$ cat src/rtl/dm_byte_port.sv
// dm_byte_port: word/byte load-store responder for a 1-cycle synchronous word-only RAM.
// Define DM_ALIGN_CHECK_EN to trap misaligned word requests (adds the err output).
module dm_byte_port #(
    parameter int MEM_LAT = 1
) (
    input  logic        clk,
    input  logic        rst,
    input  logic        req,
    input  logic        we,
    input  logic        byte_op,
    input  logic [31:0] addr,
    input  logic [31:0] wdata,
    output logic        busy,
    output logic        done,
    output logic [31:0] rdata,
`ifdef DM_ALIGN_CHECK_EN
    output logic        err,
`endif
    output logic [31:0] mem_addr,
    output logic        mem_re,
    output logic        mem_we,
    output logic [31:0] mem_wdata,
    input  logic [31:0] mem_rdata
);

    localparam logic [2:0] ST_IDLE = 3'd0;
    localparam logic [2:0] ST_RD   = 3'd1;
    localparam logic [2:0] ST_CAP  = 3'd2;
    localparam logic [2:0] ST_WR   = 3'd3;
    localparam logic [2:0] ST_DONE = 3'd4;

    generate
        if (MEM_LAT != 1) begin : g_lat_check
            $error("dm_byte_port supports MEM_LAT = 1 only");
        end
    endgenerate

    logic [2:0]  state_q,     state_d;
    logic        we_q,        we_d;
    logic        byte_q,      byte_d;
    logic [1:0]  off_q,       off_d;
    logic [31:0] wdata_q,     wdata_d;
    logic [31:0] word_q,      word_d;
    logic [31:0] rdata_q,     rdata_d;
    logic [31:0] mem_addr_q,  mem_addr_d;
    logic [31:0] mem_wdata_q, mem_wdata_d;
    logic        mem_re_q,    mem_re_d;
    logic        mem_we_q,    mem_we_d;
`ifdef DM_ALIGN_CHECK_EN
    logic        err_q,       err_d;
`endif

    logic [4:0]  laneSel;
    logic [7:0]  capLane;
    logic [31:0] mergedWord;

    // Lane extraction and merge work straight off mem_rdata in CAP, the same value word_q captures.
    always_comb begin
        laneSel    = {off_q, 3'b000};
        capLane    = mem_rdata[laneSel +: 8];
        mergedWord = mem_rdata;
        mergedWord[laneSel +: 8] = wdata_q[7:0];
    end

    always_comb begin
        state_d     = state_q;
        we_d        = we_q;
        byte_d      = byte_q;
        off_d       = off_q;
        wdata_d     = wdata_q;
        word_d      = word_q;
        rdata_d     = rdata_q;
        mem_addr_d  = mem_addr_q;
        mem_wdata_d = mem_wdata_q;
        mem_re_d    = 1'b0;
        mem_we_d    = 1'b0;
`ifdef DM_ALIGN_CHECK_EN
        err_d       = 1'b0;
`endif
        case (state_q)
            ST_IDLE: begin
                if (req) begin
`ifdef DM_ALIGN_CHECK_EN
                    if (!byte_op && (addr[1:0] != 2'b00)) begin
                        state_d = ST_DONE;
                        err_d   = 1'b1;
                    end else
`endif
                    begin
                        we_d       = we;
                        byte_d     = byte_op;
                        off_d      = addr[1:0];
                        wdata_d    = wdata;
                        mem_addr_d = {addr[31:2], 2'b00};
                        if (we && !byte_op) begin
                            state_d     = ST_WR;
                            mem_we_d    = 1'b1;
                            mem_wdata_d = wdata;
                        end else begin
                            state_d  = ST_RD;
                            mem_re_d = 1'b1;
                        end
                    end
                end
            end
            ST_RD: begin
                state_d = ST_CAP;
            end
            ST_CAP: begin
                word_d = mem_rdata;
                if (!we_q) begin
                    state_d = ST_DONE;
                    rdata_d = byte_q ? {24'b0, capLane} : mem_rdata;
                end else begin
                    state_d     = ST_WR;
                    mem_we_d    = 1'b1;
                    mem_wdata_d = mergedWord;
                end
            end
            ST_WR: begin
                state_d = ST_DONE;
            end
            ST_DONE: begin
                state_d = ST_IDLE;
            end
            default: begin
                state_d = ST_IDLE;
            end
        endcase
    end

    always_ff @(posedge clk) begin
        if (rst) begin
            state_q     <= ST_IDLE;
            we_q        <= 1'b0;
            byte_q      <= 1'b0;
            off_q       <= 2'b00;
            wdata_q     <= 32'd0;
            word_q      <= 32'd0;
            rdata_q     <= 32'd0;
            mem_addr_q  <= 32'd0;
            mem_wdata_q <= 32'd0;
            mem_re_q    <= 1'b0;
            mem_we_q    <= 1'b0;
`ifdef DM_ALIGN_CHECK_EN
            err_q       <= 1'b0;
`endif
        end else begin
            state_q     <= state_d;
            we_q        <= we_d;
            byte_q      <= byte_d;
            off_q       <= off_d;
            wdata_q     <= wdata_d;
            word_q      <= word_d;
            rdata_q     <= rdata_d;
            mem_addr_q  <= mem_addr_d;
            mem_wdata_q <= mem_wdata_d;
            mem_re_q    <= mem_re_d;
            mem_we_q    <= mem_we_d;
`ifdef DM_ALIGN_CHECK_EN
            err_q       <= err_d;
`endif
        end
    end

    assign busy      = (state_q != ST_IDLE);
    assign done      = (state_q == ST_DONE);
    assign rdata     = rdata_q;
    assign mem_addr  = mem_addr_q;
    assign mem_re    = mem_re_q;
    assign mem_we    = mem_we_q;
    assign mem_wdata = mem_wdata_q;
`ifdef DM_ALIGN_CHECK_EN
    assign err       = err_q;
`endif

endmodule

$ cat config.mk
export PLATFORM = ihp-sg13g2
export DESIGN_NAME = dm_byte_port
export DESIGN_NICKNAME = d
export VERILOG_FILES = /design/src/rtl/dm_byte_port.sv
export SDC_FILE = /design/constraint.sdc
export NUM_CORES = 1
export LEC_CHECK = 0
export ABC_AREA = 1
export BUFFER_PORTS_ARGS = -buffer_cell sg13g2_buf_4
export CAP_MARGIN = 10
export CORE_MARGIN = 25
export CORE_UTILIZATION = 57
export DETAILED_ROUTE_END_ITERATION = 8
export PLACE_DENSITY = 0.95
export SYNTH_ARGS = -nofsm -noshare
export SYNTH_HDL_FRONTEND = slang
export SYNTH_SLANG_ARGS = --single-unit
$ cat constraint.sdc
create_clock -name clk -period 1.74 [get_ports clk]
set_input_delay 0.174 -clock clk [delete_from_list [all_inputs] [get_ports clk]]
set_output_delay 0.174 -clock clk [all_outputs]
set_load 0.005 [all_outputs]
; ---- After elaboration in Yosys (flattened, before gate mapping)
; Index checks and enable logic that the tools add are counted.
[word_totals]
elab_cells = 48
reg_bits = 111
inputBits = 101
[op_classes]
shift = 3
addsub = 1
n_eq_ne = 7
mux = 15
reduce_logical = 9
bitwise = 3
[ops]
columns = operator, n
row1 = 32-bit two-way mux, 4
row2 = 32-bit one-hot mux with 2 select lines, 1
row3 = 32-bit bitwise mux, 1
row4 = 8-bit by 7-bit variable shift with 32-bit output (first input constant), 1
row5 = 32-bit by 6-bit indexed part select with 8-bit output, 1
row6 = 8-bit by 7-bit indexed part select with 32-bit output, 1
row7 = 3-bit one-hot mux with 4 select lines, 1
row8 = 5-bit negation with 7-bit output, 1
row9 = 3-bit by 2-bit equality test with 1-bit output (second input constant), 2
row10 = 3-bit two-way mux, 2
row11 = 2-bit != test (second input constant), 3
row12 = 1-bit two-way mux, 4
row13 = 2-bit AND reduction, 2
row14 = 4-bit AND reduction, 1
row15 = 3-bit by 1-bit equality test with 1-bit output (second input constant), 1
row16 = 3-bit equality test (second input constant), 1
row17 = 3-bit logical NOT, 1
row18 = 1-bit NOT, 3
row19 = 3-bit nonzero test, 1
row20 = 3-bit OR reduction, 1
row21 = 2-bit two-way mux, 1
row22 = 1-bit one-hot mux with 2 select lines, 1
row23 = 2-bit nonzero test, 1
row24 = 1-bit logical AND, 1
row25 = 1-bit logical NOT, 1

; ---- Longest topological paths before layout
; Gate-level depths: netlist of the first run.
[logic_depth]
ltp_word = 5
mapped_depth = 11
depth_no_buf = 8

; ---- Least setup slack after synthesis of the first run
; OpenSTA, ideal clock, no wires.
[synth_path]
path_type = reg2reg
start = reg state_q[2]
end = reg mem_wdata_q[3], in the netlist mem_wdata[3]
arrival_time_ns = 0.904
slack_ns = 0.716
setup_time_ns = 0.120
stages_incl_launch_ff = 11
t_required_ns = 1.620
n_path_buf = 3
period_less_slack_ns = 1.024
cell_sequence = dfrbpq_1 > nor3_2 > buf_8 > inv_8 > nor2_2 > nor2_2 > buf_8 > buf_8 > nand2b_1 > nand2_1 > nor2_1
[synth_via]
elab_chain_len = 3
word_cells_on_any_way = 8
[synth_lines]
columns = element, line
row1 = "start, declared", 38  ; logic [2:0] state_q, state_d;
row2 = "start signal, assigned", 149  ; state_q <= state_d;
row3 = 3-bit by 2-bit equality test with 1-bit output or 3-bit logical NOT (tied branches), n/a
row4 = 2-bit != test (no line) or 2-bit nonzero test (tied branches), n/a
row5 = 4-bit AND reduction (no line), n/a
row6 = "end signal, assigned", 157  ; mem_wdata_q <= mem_wdata_d;
row7 = "end, declared", 46  ; logic [31:0] mem_wdata_q, mem_wdata_d;
; Several ways; a longest one is shown, not always the timed one.
; A chain may end at the register's enable or synchronous reset.

; ---- Worst setup path in the final report of the first run
[layout_path]
start = reg state_q[2]
end = reg mem_wdata_q[20], in the netlist mem_wdata[20]
; Same word-level chain as after synthesis.

==> results_dict.tcl, run 1 <==
set metrics [dict create \
    status "finished, violations left" \
    violations_in_the_final_reports "max-fanout violations" \
    drv_fanout 1 \
    die_height_um 188 \
    first_global_vias 5970 \
    grt_pass1_wl_mm 42.7 \
    drtPass1Iterations 5 \
    clk_path_buf_depth 2 \
    startpoint_type "register" \
    clkTransAtPathRegs_ps 40 \
    holdCritPathClass "primary input to register" \
    synth-warning-count 1 \
    drt_first_iter_violations 433 \
    ctsResizeCount 0 \
    ir_worst_vdd_mv 21.1 \
    num_clock_sinks 111 \
    grt_overflow 0 \
    crit_path_max_cell_delay_ps 310 \
    leakage_nw 320 \
    clkLatencyLatePin_ps 330 \
    place.detailed.hpwl_mm 24.2 \
    critical_path.most_common_cell "sg13g2_nor2_2" \
    wl_metal4_mm 1.55 \
    most_used_standard_cell_by_instance_count_after_synthesis "sg13g2_nand2_1" \
    finalClockSkew_ps 4.88 \
    antenna-diode-count 0 \
    yosys.cell_types.count 23 \
    cap_viol_max_count 0 \
    critical_path_class "register to register" \
    r2r_setup_slack_ps 210 \
    postSynthAreaPerCell_um2 14.3 \
    critical_path_required_ps 1950 \
    yosysTopAreaCell "sg13g2_dfrbpq_1" \
    synth_sequential_area_ratio_pct 50.4 \
    placementRows 35 \
    setup_repair_after_global_routing_missed_its_margin "false" \
    slowest_cell_on_the_critical_path "sg13g2_nor3_2" \
    finish.net_count 1201 \
    worstMarginPinSlew_ps 413 \
    placeable_core_region_um2 18100 \
    clock_buffers_created_by_tritoncts 17 \
    num_tap_cells 0 \
    synth_top_area_share_pct 50.4 \
    grt_max_degree 17 \
    syn_area_um2 10800 \
    synth.cells.most_frequent "sg13g2_nand2_1, sg13g2_dfrbpq_1, sg13g2_nor2_1, sg13g2_a21oi_1, sg13g2_o21ai_1" \
    finish.instance_area_um2 14900 \
    wire_length_on_metal2_mm 14.9 \
    crit_chain "nor3_2 -> inv_8 -> nor2_2 -> nor2_2 -> buf_2 -> buf_1 -> nand2b_1 -> nand2_1 -> nor2_1" \
    synthFlopType "sg13g2_dfrbpq_1" \
    postSynthRegisterBits 111 \
    maxClockFrequency_mhz 654 \
    setup-tns-final_ps 0 \
    syn-instance-count 754 \
    die_width_um 188 \
    finalSetupViolCount 0 \
    finalHoldViolations 0 \
    route.metal3.wl_mm 12.2 \
    tritoncts "built" \
    drc_errors 0 \
    wl_per_cell_um 26.0 \
    grt_use_total_pct 10.7 \
    area_growth_syn_to_layout_pct 38.0 \
    timing.final.crit_period_ps 1530 \
    design.die.area_um2 35200 \
    final_layout_size_suffix_gt1_share_pct 22.8 \
    path_max_fanout 8 \
    postPlaceCellArea_um2 14500 \
    synth.area.top_cells "sg13g2_dfrbpq_1, sg13g2_nand2_1, sg13g2_a21oi_1, sg13g2_o21ai_1, sg13g2_nor2_1" \
    min_period_over_period_pct 87.9 \
    clock_tree.root_cell "sg13g2_buf_4" \
    power_per_cell_area_nw_per_um2 430 \
    antenna_found_initial 0 \
    crit_path_capture_type "register" \
    timing.slew.headroom_pct 83.5 \
    ctsHtreeMaxLevel 4 \
    slew_viol_final 0 \
    gp_congestion 0.571 \
    data_arrival_time_of_the_worst_path_ps 1740 \
    finalPower_mw 6.39 \
    via_count 5912 \
    wirelength_mm 28.6 \
    final_antenna_net_count 0 \
    io_pins 201 \
    floorplan.initialDensity_pct 59.6 \
    portBuffers 198 \
    routed_via_density 5.38 \
]
==> report_power, final <==
group	switching (mW)	total [mW]	internal, mW
Sequential	0.101	3.88	3.78
Clock	0.606	1.30	0.696
Combinational	0.648	1.20	0.556
==> state kept, by name (all words and copies together) (netlist names) <==
register   flops
mem_re         1
state_q        3
off_q          2
byte_q         1
mem_addr      30
we_q           1
mem_wdata     32
rdata         32
wdata_q        8
mem_we         1
==> cells in the final DEF (no fill, tap or decap), types with 19 or more instances in the layout <==
master	instances
sg13g2_nand2_1	198
sg13g2_nor2_1	86
sg13g2_o21ai_1	80
sg13g2_buf_4	199
sg13g2_a21oi_1	83
sg13g2_buf_1	67
sg13g2_tiehi	111
sg13g2_inv_1	47
sg13g2_nand2b_2	19
sg13g2_nand3_1	39
sg13g2_dfrbpq_1	111
==> metrics by stage <==
step                      instances  hold slack (ps)  util (%)  setup WS [ps]
after global placement         1080              278      79.9            312
after floorplan                 865              273         -            716
after global routing           1099            0.206      82.2           54.2
final                          1099             30.0      82.2            210
after CTS                      1099             11.3      82.2            240
after detailed placement       1080              282      79.9            238
==> cells by family (layout without fill, tap and decap cells) <==
| family | after synthesis | after routing | share of synthesized area, % |
|---|---|---|---|
| AOI/OAI and AO/OA | 163 | 163 | 13.7 |
| buffers and inverters | 106 | 340 | 8.01 |
| DFF | 111 | 111 | 50.4 |
| other | 2 | 113 | 0.135 |
| and+or+nand+nor | 372 | 372 | 27.7 |
==> worst max-delay path: cells and delay by family (launching register included) <==
kind          cells  cell delay (ps)
flops             1              230
buf+inv           3              380
simple gates      6              800
==> path summary, 6_finish.rpt <==
check	from	endpoint	cells past startpoint
worst max-delay path	state_q[2]$_SDFFE_PP0P_	mem_wdata[20]$_SDFFE_PP0P_	9
worst min-delay path	mem_rdata[22]	rdata[22]$_SDFFE_PP0P_	3
worst min register to register	mem_addr[24]$_SDFFE_PP0P_	mem_addr[24]$_SDFFE_PP0P_	2
worst max register to register	state_q[2]$_SDFFE_PP0P_	mem_wdata[20]$_SDFFE_PP0P_	9
==> cell type report <==
| cell class | instances | area [um^2] |
|---|---|---|
| clock inverters | 1 | 5.44 |
| inverters | 49 | 287 |
| repair buffers | 273 | 3470 |
| flip-flops and latches | 111 | 5440 |
| fillers | 713 | 3220 |
| clock buffers | 17 | 392 |
| tie cells | 113 | 820 |
| multi-input cells | 535 | 4470 |
==> per-layer routing <==
| layer | up-vias | track usage (%) | share of wire (%) |
|---|---|---|---|
| Metal2 | 2608 | 27.0 | 52 |
| Metal5 | - | 0 | 0.063 |
| Metal4 | 4 | 0.619 | 5.4 |
| Metal1 | 3071 | - | - |
| Metal3 | 229 | 16.3 | 43 |
==> what timing repair did <==
item / CTS / global route
setup endpoints to repair: 0 / 0
setup buffers: 0 / 0
hold endpoints to repair: 2 / 0
hold buffers: 1 / 0
No activity file was read; power rests on OpenSTA's default activity.
==> run 2, diff against run 1 <==
--- a/config.mk
+++ b/config.mk
@@ -8,10 +8,10 @@
 export ABC_AREA = 1
 export BUFFER_PORTS_ARGS = -buffer_cell sg13g2_buf_4
 export CAP_MARGIN = 10
-export CORE_MARGIN = 25
-export CORE_UTILIZATION = 57
+export CORE_MARGIN = 17
+export CORE_UTILIZATION = 53
 export DETAILED_ROUTE_END_ITERATION = 8
-export PLACE_DENSITY = 0.95
+export PLACE_DENSITY = 0.91
 export SYNTH_ARGS = -nofsm -noshare
 export SYNTH_HDL_FRONTEND = slang
 export SYNTH_SLANG_ARGS = --single-unit
==> constraint.sdc (replaced) <==
create_clock -name clk -period 1.6 [get_ports clk]
set_input_delay 0.16 -clock clk [delete_from_list [all_inputs] [get_ports clk]]
set_output_delay 0.16 -clock clk [all_outputs]
set_load 0.005 [all_outputs]
==> run 2 against run 1 <==
  * The run still ends with max-fanout violations unresolved
  * Clock skew down 1.7 ps
  * First-iteration DRC count fell by 0.23%
  * Utilization down 5.6 points
  * Final cell count increased by 0.27%
  * Flip-flop and latch count did not move
  * Non-clock buffer count grew 3
  * Critical path depth did not move
  * Largest cell class unchanged
  * Largest power group unchanged
  * Highest routed layer unchanged
==> results_dict.tcl, run 2 (synthesized netlist as in run 1, its figures left out) <==
set metrics [dict create \
    status "finished, violations left" \
    violations_in_the_final_reports "max-fanout violations" \
    post-cts-setup-buffers 0 \
    fin_cells 1102 \
    p_int_mw 6.22 \
    critical_path_class "register to register" \
    final_layout_size_suffix_gt1_share_pct 22.8 \
    clk_path_buf_depth 2 \
    fill_cells 915 \
    drt_first_iter_violations 432 \
    drv_fanout 1 \
    die_width_um 177 \
    timing.slew.headroom_pct 84.3 \
    placementRows 37 \
    maxClockFrequency_mhz 709 \
    grt_pass1_wl_mm 41.0 \
    clkPwrFrac_pct 29.0 \
    place.detailed.hpwl_mm 22.4 \
    floorplan.initialDensity_pct 54.3 \
    data_arrival_time_of_the_worst_path_ps 1580 \
    cap_viol_max_count 0 \
    area_growth_syn_to_layout_pct 41.2 \
    clock_tree.root_cell "sg13g2_buf_8" \
    grt_use_total_pct 11.7 \
    antenna-diode-count 0 \
    grt_max_degree 17 \
    ir_worst_vdd_mv 12.9 \
    finalClockSkew_ps 3.22 \
    num_clock_sinks 111 \
    num_tap_cells 0 \
    min_period_over_period_pct 88.1 \
    via_count 5972 \
    leakage_nw 402 \
    portBuffers 198 \
    layout.cells.most_common "sg13g2_buf_4" \
    first_global_vias 5950 \
    critical_path_required_ps 1770 \
    cts_hold_repair.buffers 0 \
    placed_cells_incl_taps 1084 \
    gp_congestion 0.588 \
    die_height_um 177 \
    finish.net_count 1204 \
    dp_slack_ps 217 \
    crit_chain "nor2_2 -> nand3_1 -> buf_1 -> buf_1 -> buf_1 -> buf_1 -> buf_1 -> o21ai_1 -> a21oi_1" \
    seq_power_share_pct 54.4 \
    grt_overflow 0 \
    design.die.area_um2 31200 \
    critical_path.most_common_cell "sg13g2_buf_1" \
    finalSetupViolCount 0 \
    ctsHtreeMaxLevel 4 \
    crit_path_max_cell_delay_ps 220 \
    pwr-share-comb_pct 16.7 \
    setup-tns-final_ps 0 \
    clock_buffers_created_by_tritoncts 17 \
    wirelength_mm 26.9 \
    holdCritPathClass "primary input to register" \
    clkTransAtPathRegs_ps 30 \
    io_pins 201 \
    path_max_fanout 8 \
    worstMarginPinSlew_ps 395 \
    setup_repair_after_global_routing_missed_its_margin "false" \
    slew_viol_final 0 \
    antenna_found_initial 0 \
    startpoint_type "register" \
    crit_path_capture_type "register" \
    power_per_cell_area_nw_per_um2 511 \
    drc_errors 0 \
    layout_common_cells "sg13g2_buf_4, sg13g2_nand2_1, sg13g2_dfrbpq_1, sg13g2_tiehi, sg13g2_nor2_1" \
    power.share.switching_pct 20.1 \
    ctsResizeCount 0 \
    slowest_cell_on_the_critical_path "sg13g2_dfrbpq_1" \
    placeable_core_region_um2 19900 \
    finalHoldWorstSlack_ps 40.3 \
    routed_via_density 5.42 \
    wl_per_cell_um 24.4 \
    drtPass1Iterations 4 \
    final_antenna_net_count 0 \
    clkLatencyLatePin_ps 300 \
    timing.final.crit_period_ps 1410 \
    finalHoldViolations 0 \
    worst_slack_ps 190 \
    p_sw_mw 1.56 \
    tritoncts "built" \
]
## run 2: path summary, 6_finish.rpt
| path | from | depth (start not counted) | slack (ps) | to |
|---|---|---|---|---|
| worst max-delay path | state_q[2]$_SDFFE_PP0P_ | 9 | 190 | mem_addr[7]$_SDFFE_PP0P_ |
| worst min-delay path | rst | 2 | 40 | mem_we$_SDFF_PP0_ |
| worst max register to register | state_q[2]$_SDFFE_PP0P_ | 9 | 190 | mem_addr[7]$_SDFFE_PP0P_ |
| worst min register to register | mem_addr[10]$_SDFFE_PP0P_ | 2 | 290 | mem_addr[10]$_SDFFE_PP0P_ |
## run 2: area by class of cell
type,count,area (um^2),area share [%]
Clock inverter,1,5.44,0.0358
Timing Repair Buffer,276,3460,22.7
Tie cell,113,820,5.39
Sequential cell,111,5440,35.7
Inverter,49,287,1.88
Multi-Input combinational cell,535,4470,29.3
Clock buffer,17,749,4.92
## run 2: per-stage QoR
stage / utilization (%) / area (um^2) / total power, mW
floorplan: - / 11600 / 4.90
global placement: 72.8 / 14500 / 5.50
detailed placement: 72.8 / 14500 / 5.54
CTS: 76.6 / 15200 / 7.81
global route: 76.6 / 15200 / 8.07
finish: 76.6 / 15200 / 7.78
## run 2: worst max-delay path: cells and delay by family (launching register included)
| family | cells | cell delay (ps) |
|---|---|---|
| flip-flops | 1 | 220 |
| buffers and inverters | 5 | 680 |
| AND/OR/NAND/NOR | 2 | 220 |
| AO/OA/AOI/OAI | 2 | 170 |
## run 2: per-layer routing
layer / vias to the layer above / part of all wire (%) / wire length [um] / track usage [%]
Metal1: 3090 / - / - / -
Metal2: 2663 / 52 / 14000 / 30.9
Metal3: 216 / 43 / 11500 / 17.1
Metal5: - / 0.052 / 14 / 0
Metal4: 3 / 5.5 / 1480 / 0.551
## run 2: power by group through the flow
stage / sequential, mW / clock (mW) / combinational (mW)
floorplan: 4.23 / 0 / 0.666
global placement: 4.25 / 0 / 1.24
detailed placement: 4.26 / 0 / 1.28
CTS: 4.23 / 2.29 / 1.29
global route: 4.25 / 2.39 / 1.43
finish: 4.23 / 2.25 / 1.30
==> run 3, diff against run 2 <==
--- a/config.mk
+++ b/config.mk
@@ -5,13 +5,12 @@
 export SDC_FILE = /design/constraint.sdc
 export NUM_CORES = 1
 export LEC_CHECK = 0
-export ABC_AREA = 1
 export BUFFER_PORTS_ARGS = -buffer_cell sg13g2_buf_4
 export CAP_MARGIN = 10
 export CORE_MARGIN = 17
-export CORE_UTILIZATION = 53
+export CORE_UTILIZATION = 52
 export DETAILED_ROUTE_END_ITERATION = 8
-export PLACE_DENSITY = 0.91
+export PLACE_DENSITY = 0.9
 export SYNTH_ARGS = -nofsm -noshare
 export SYNTH_HDL_FRONTEND = slang
 export SYNTH_SLANG_ARGS = --single-unit
==> constraint.sdc (replaced) <==
create_clock -name clk -period 1.4 [get_ports clk]
set_input_delay 0.14 -clock clk [delete_from_list [all_inputs] [get_ports clk]]
set_output_delay 0.14 -clock clk [all_outputs]
set_load 0.005 [all_outputs]
==> run 3 against run 2 <==
  * The flow still finishes with violations (max-fanout violations)
  * Cell area is 2.6% lower
  * Setup slack worse by 100 ps
  * Flip-flop and latch count stayed put
  * Global-route usage is 0.24 points lower
==> results_dict.tcl, run 3 <==
set metrics [dict create \
    status "finished, violations left" \
    violations_in_the_final_reports "max-fanout violations" \
    syn_area_um2 10300 \
    grt_use_total_pct 11.5 \
    gp_congestion 0.586 \
    path_max_fanout 8 \
    placementRows 36 \
    antenna-diode-count 0 \
    area_growth_syn_to_layout_pct 43.9 \
    routed_via_density 5.67 \
    synth.area.top_cells "sg13g2_dfrbpq_1, sg13g2_mux2_1, sg13g2_nand2_1, sg13g2_a21oi_1, sg13g2_a22oi_1" \
    setup_repair_after_global_routing_missed_its_margin "false" \
    finalHoldViolations 0 \
    layout.cells.most_common "sg13g2_buf_4" \
    grt_pass1_wl_mm 39.4 \
    timing.slew.headroom_pct 85.7 \
    slew_viol_final 0 \
    crit_path_capture_type "register" \
    wl_per_cell_um 29.0 \
    first_global_vias 5354 \
    io_pins 201 \
    post-cts-setup-buffers 0 \
    num_clock_sinks 111 \
    yosys.cell_types.count 26 \
    tritoncts "built" \
    die_height_um 175 \
    clkLatencyLatePin_ps 290 \
    maxClockFrequency_mhz 763 \
    min_period_over_period_pct 93.6 \
    setup-tns-final_ps 0 \
    timing.final.crit_period_ps 1310 \
    yosysTopAreaCell "sg13g2_dfrbpq_1" \
    finalSetupViolCount 0 \
    critical_path_required_ps 1560 \
    synth_sequential_area_ratio_pct 52.8 \
    clock_tree.root_cell "sg13g2_buf_8" \
    die_width_um 175 \
    startpoint_type "register" \
    slowest_cell_on_the_critical_path "sg13g2_nor2b_1" \
    drtPass1Iterations 4 \
    placed_cells_incl_taps 895 \
    clock_buffers_created_by_tritoncts 17 \
    antenna_found_initial 0 \
    syn-instance-count 574 \
    synth-warning-count 1 \
    postSynthRegisterBits 111 \
    fill_cells 745 \
    worstMarginPinSlew_ps 359 \
    grt_max_degree 17 \
    data_arrival_time_of_the_worst_path_ps 1470 \
    power_per_cell_area_nw_per_um2 564 \
    synthFlopType "sg13g2_dfrbpq_1" \
    crit_path_max_cell_delay_ps 320 \
    leakage_nw 401 \
    holdCritPathClass "primary input to register" \
    drt_first_iter_violations 422 \
    design.die.area_um2 30500 \
    clk_path_buf_depth 2 \
    place.detailed.hpwl_mm 21.8 \
    finish.net_count 1030 \
    fin_cells 928 \
    drv_fanout 1 \
    ctsHtreeMaxLevel 4 \
    critical_path_class "register to register" \
    num_tap_cells 0 \
    cap_viol_max_count 0 \
    layout_common_cells "sg13g2_buf_4, sg13g2_nand2_1, sg13g2_dfrbpq_1, sg13g2_tiehi, sg13g2_mux2_1" \
    grt_overflow 0 \
    via_count 5264 \
    drc_errors 0 \
    most_used_standard_cell_by_instance_count_after_synthesis "sg13g2_nand2_1" \
    ir_worst_vdd_mv 10.1 \
    portBuffers 198 \
    wirelength_mm 26.9 \
    crit_chain "buf_2 -> nor2b_1 -> a22oi_1 -> inv_1 -> a221oi_1 -> nor3_1" \
    synth_top_area_share_pct 52.8 \
    synth.cells.most_frequent "sg13g2_nand2_1, sg13g2_dfrbpq_1, sg13g2_mux2_1, sg13g2_a21oi_1, sg13g2_inv_1" \
    final_layout_size_suffix_gt1_share_pct 24.7 \
    placeable_core_region_um2 19100 \
    final_antenna_net_count 0 \
    postSynthAreaPerCell_um2 18.0 \
    finalClockSkew_ps 6.44 \
    clkTransAtPathRegs_ps 30 \
    floorplan.initialDensity_pct 54.0 \
]
## run 3: worst paths after layout
path,depth (start not counted),slack (ps),start,end
worst min register to register,2,300,rdata[17]$_SDFFE_PP0P_,rdata[17]$_SDFFE_PP0P_
worst min-delay path,3,20,addr[3],mem_addr[3]$_SDFFE_PP0P_
worst max-delay path,6,90,off_q[0]$_SDFFE_PP0P_,rdata[1]$_SDFFE_PP0P_
worst max register to register,6,90,off_q[0]$_SDFFE_PP0P_,rdata[1]$_SDFFE_PP0P_
## run 3: kinds of logic after synthesis
kind of cell,count (synthesis),synth area share (%)
AOI/OAI and AO/OA,119,11.6
buffers and inverters,96,8.68
DFF,111,52.8
muxes,72,12.7
other,2,0.141
and+or+nand+nor,174,14.1
## run 3: power breakdown
group          switching, mW  internal [mW]
clock                  0.862           1.71
combinational          0.518          0.613
sequential            0.0987           4.56
## run 3: through the flow
step	total power, mW	hold slack, ps	setup WS (ps)	utilization, %	instance area (um^2)
6_report	8.36	21.0	89.0	77.7	14800
5_1_grt	8.63	-7.20	8.11	77.7	14800
4_1_cts	8.36	0.482	97.6	76.6	14600
3_5_place_dp	5.77	295	113	72.4	13800
3_3_place_gp	5.73	286	219	72.4	13800
2_1_floorplan	5.27	246	431	-	11100
## run 3: layout make-up
class	instances	area (um^2)	area share, %
clock buffer	17	749	5.06
clock inverter	1	5.44	0.0367
inverter	42	229	1.54
multi-input combinational	365	3960	26.7
sequential	111	5440	36.7
tie	113	820	5.53
timing repair buffer	279	3620	24.4
## run 3: worst max-delay path, delay by kind of cell, from the launching register on
| family | cells | cell delay, ps |
|---|---|---|
| buf+inv | 2 | 240 |
| compound gates | 2 | 250 |
| flops | 1 | 250 |
| simple gates | 2 | 450 |
## run 3: repair_timing
action | CTS | global route
setup endpoints to repair | 0 | 12
hold buffers | 2 | 13
endpoints found under the hold margin | 2 | 13
gates resized for setup | 0 | 2
## run 3: metal layers
metal / GRT usage (%) / routed length, um / vias to the layer above
Metal1: - / - / 2630
Metal2: 29.5 / 13900 / 2420
Metal3: 17.6 / 11400 / 203
Metal4: 0.281 / 1460 / 11
Metal5: 0 / 130 / -
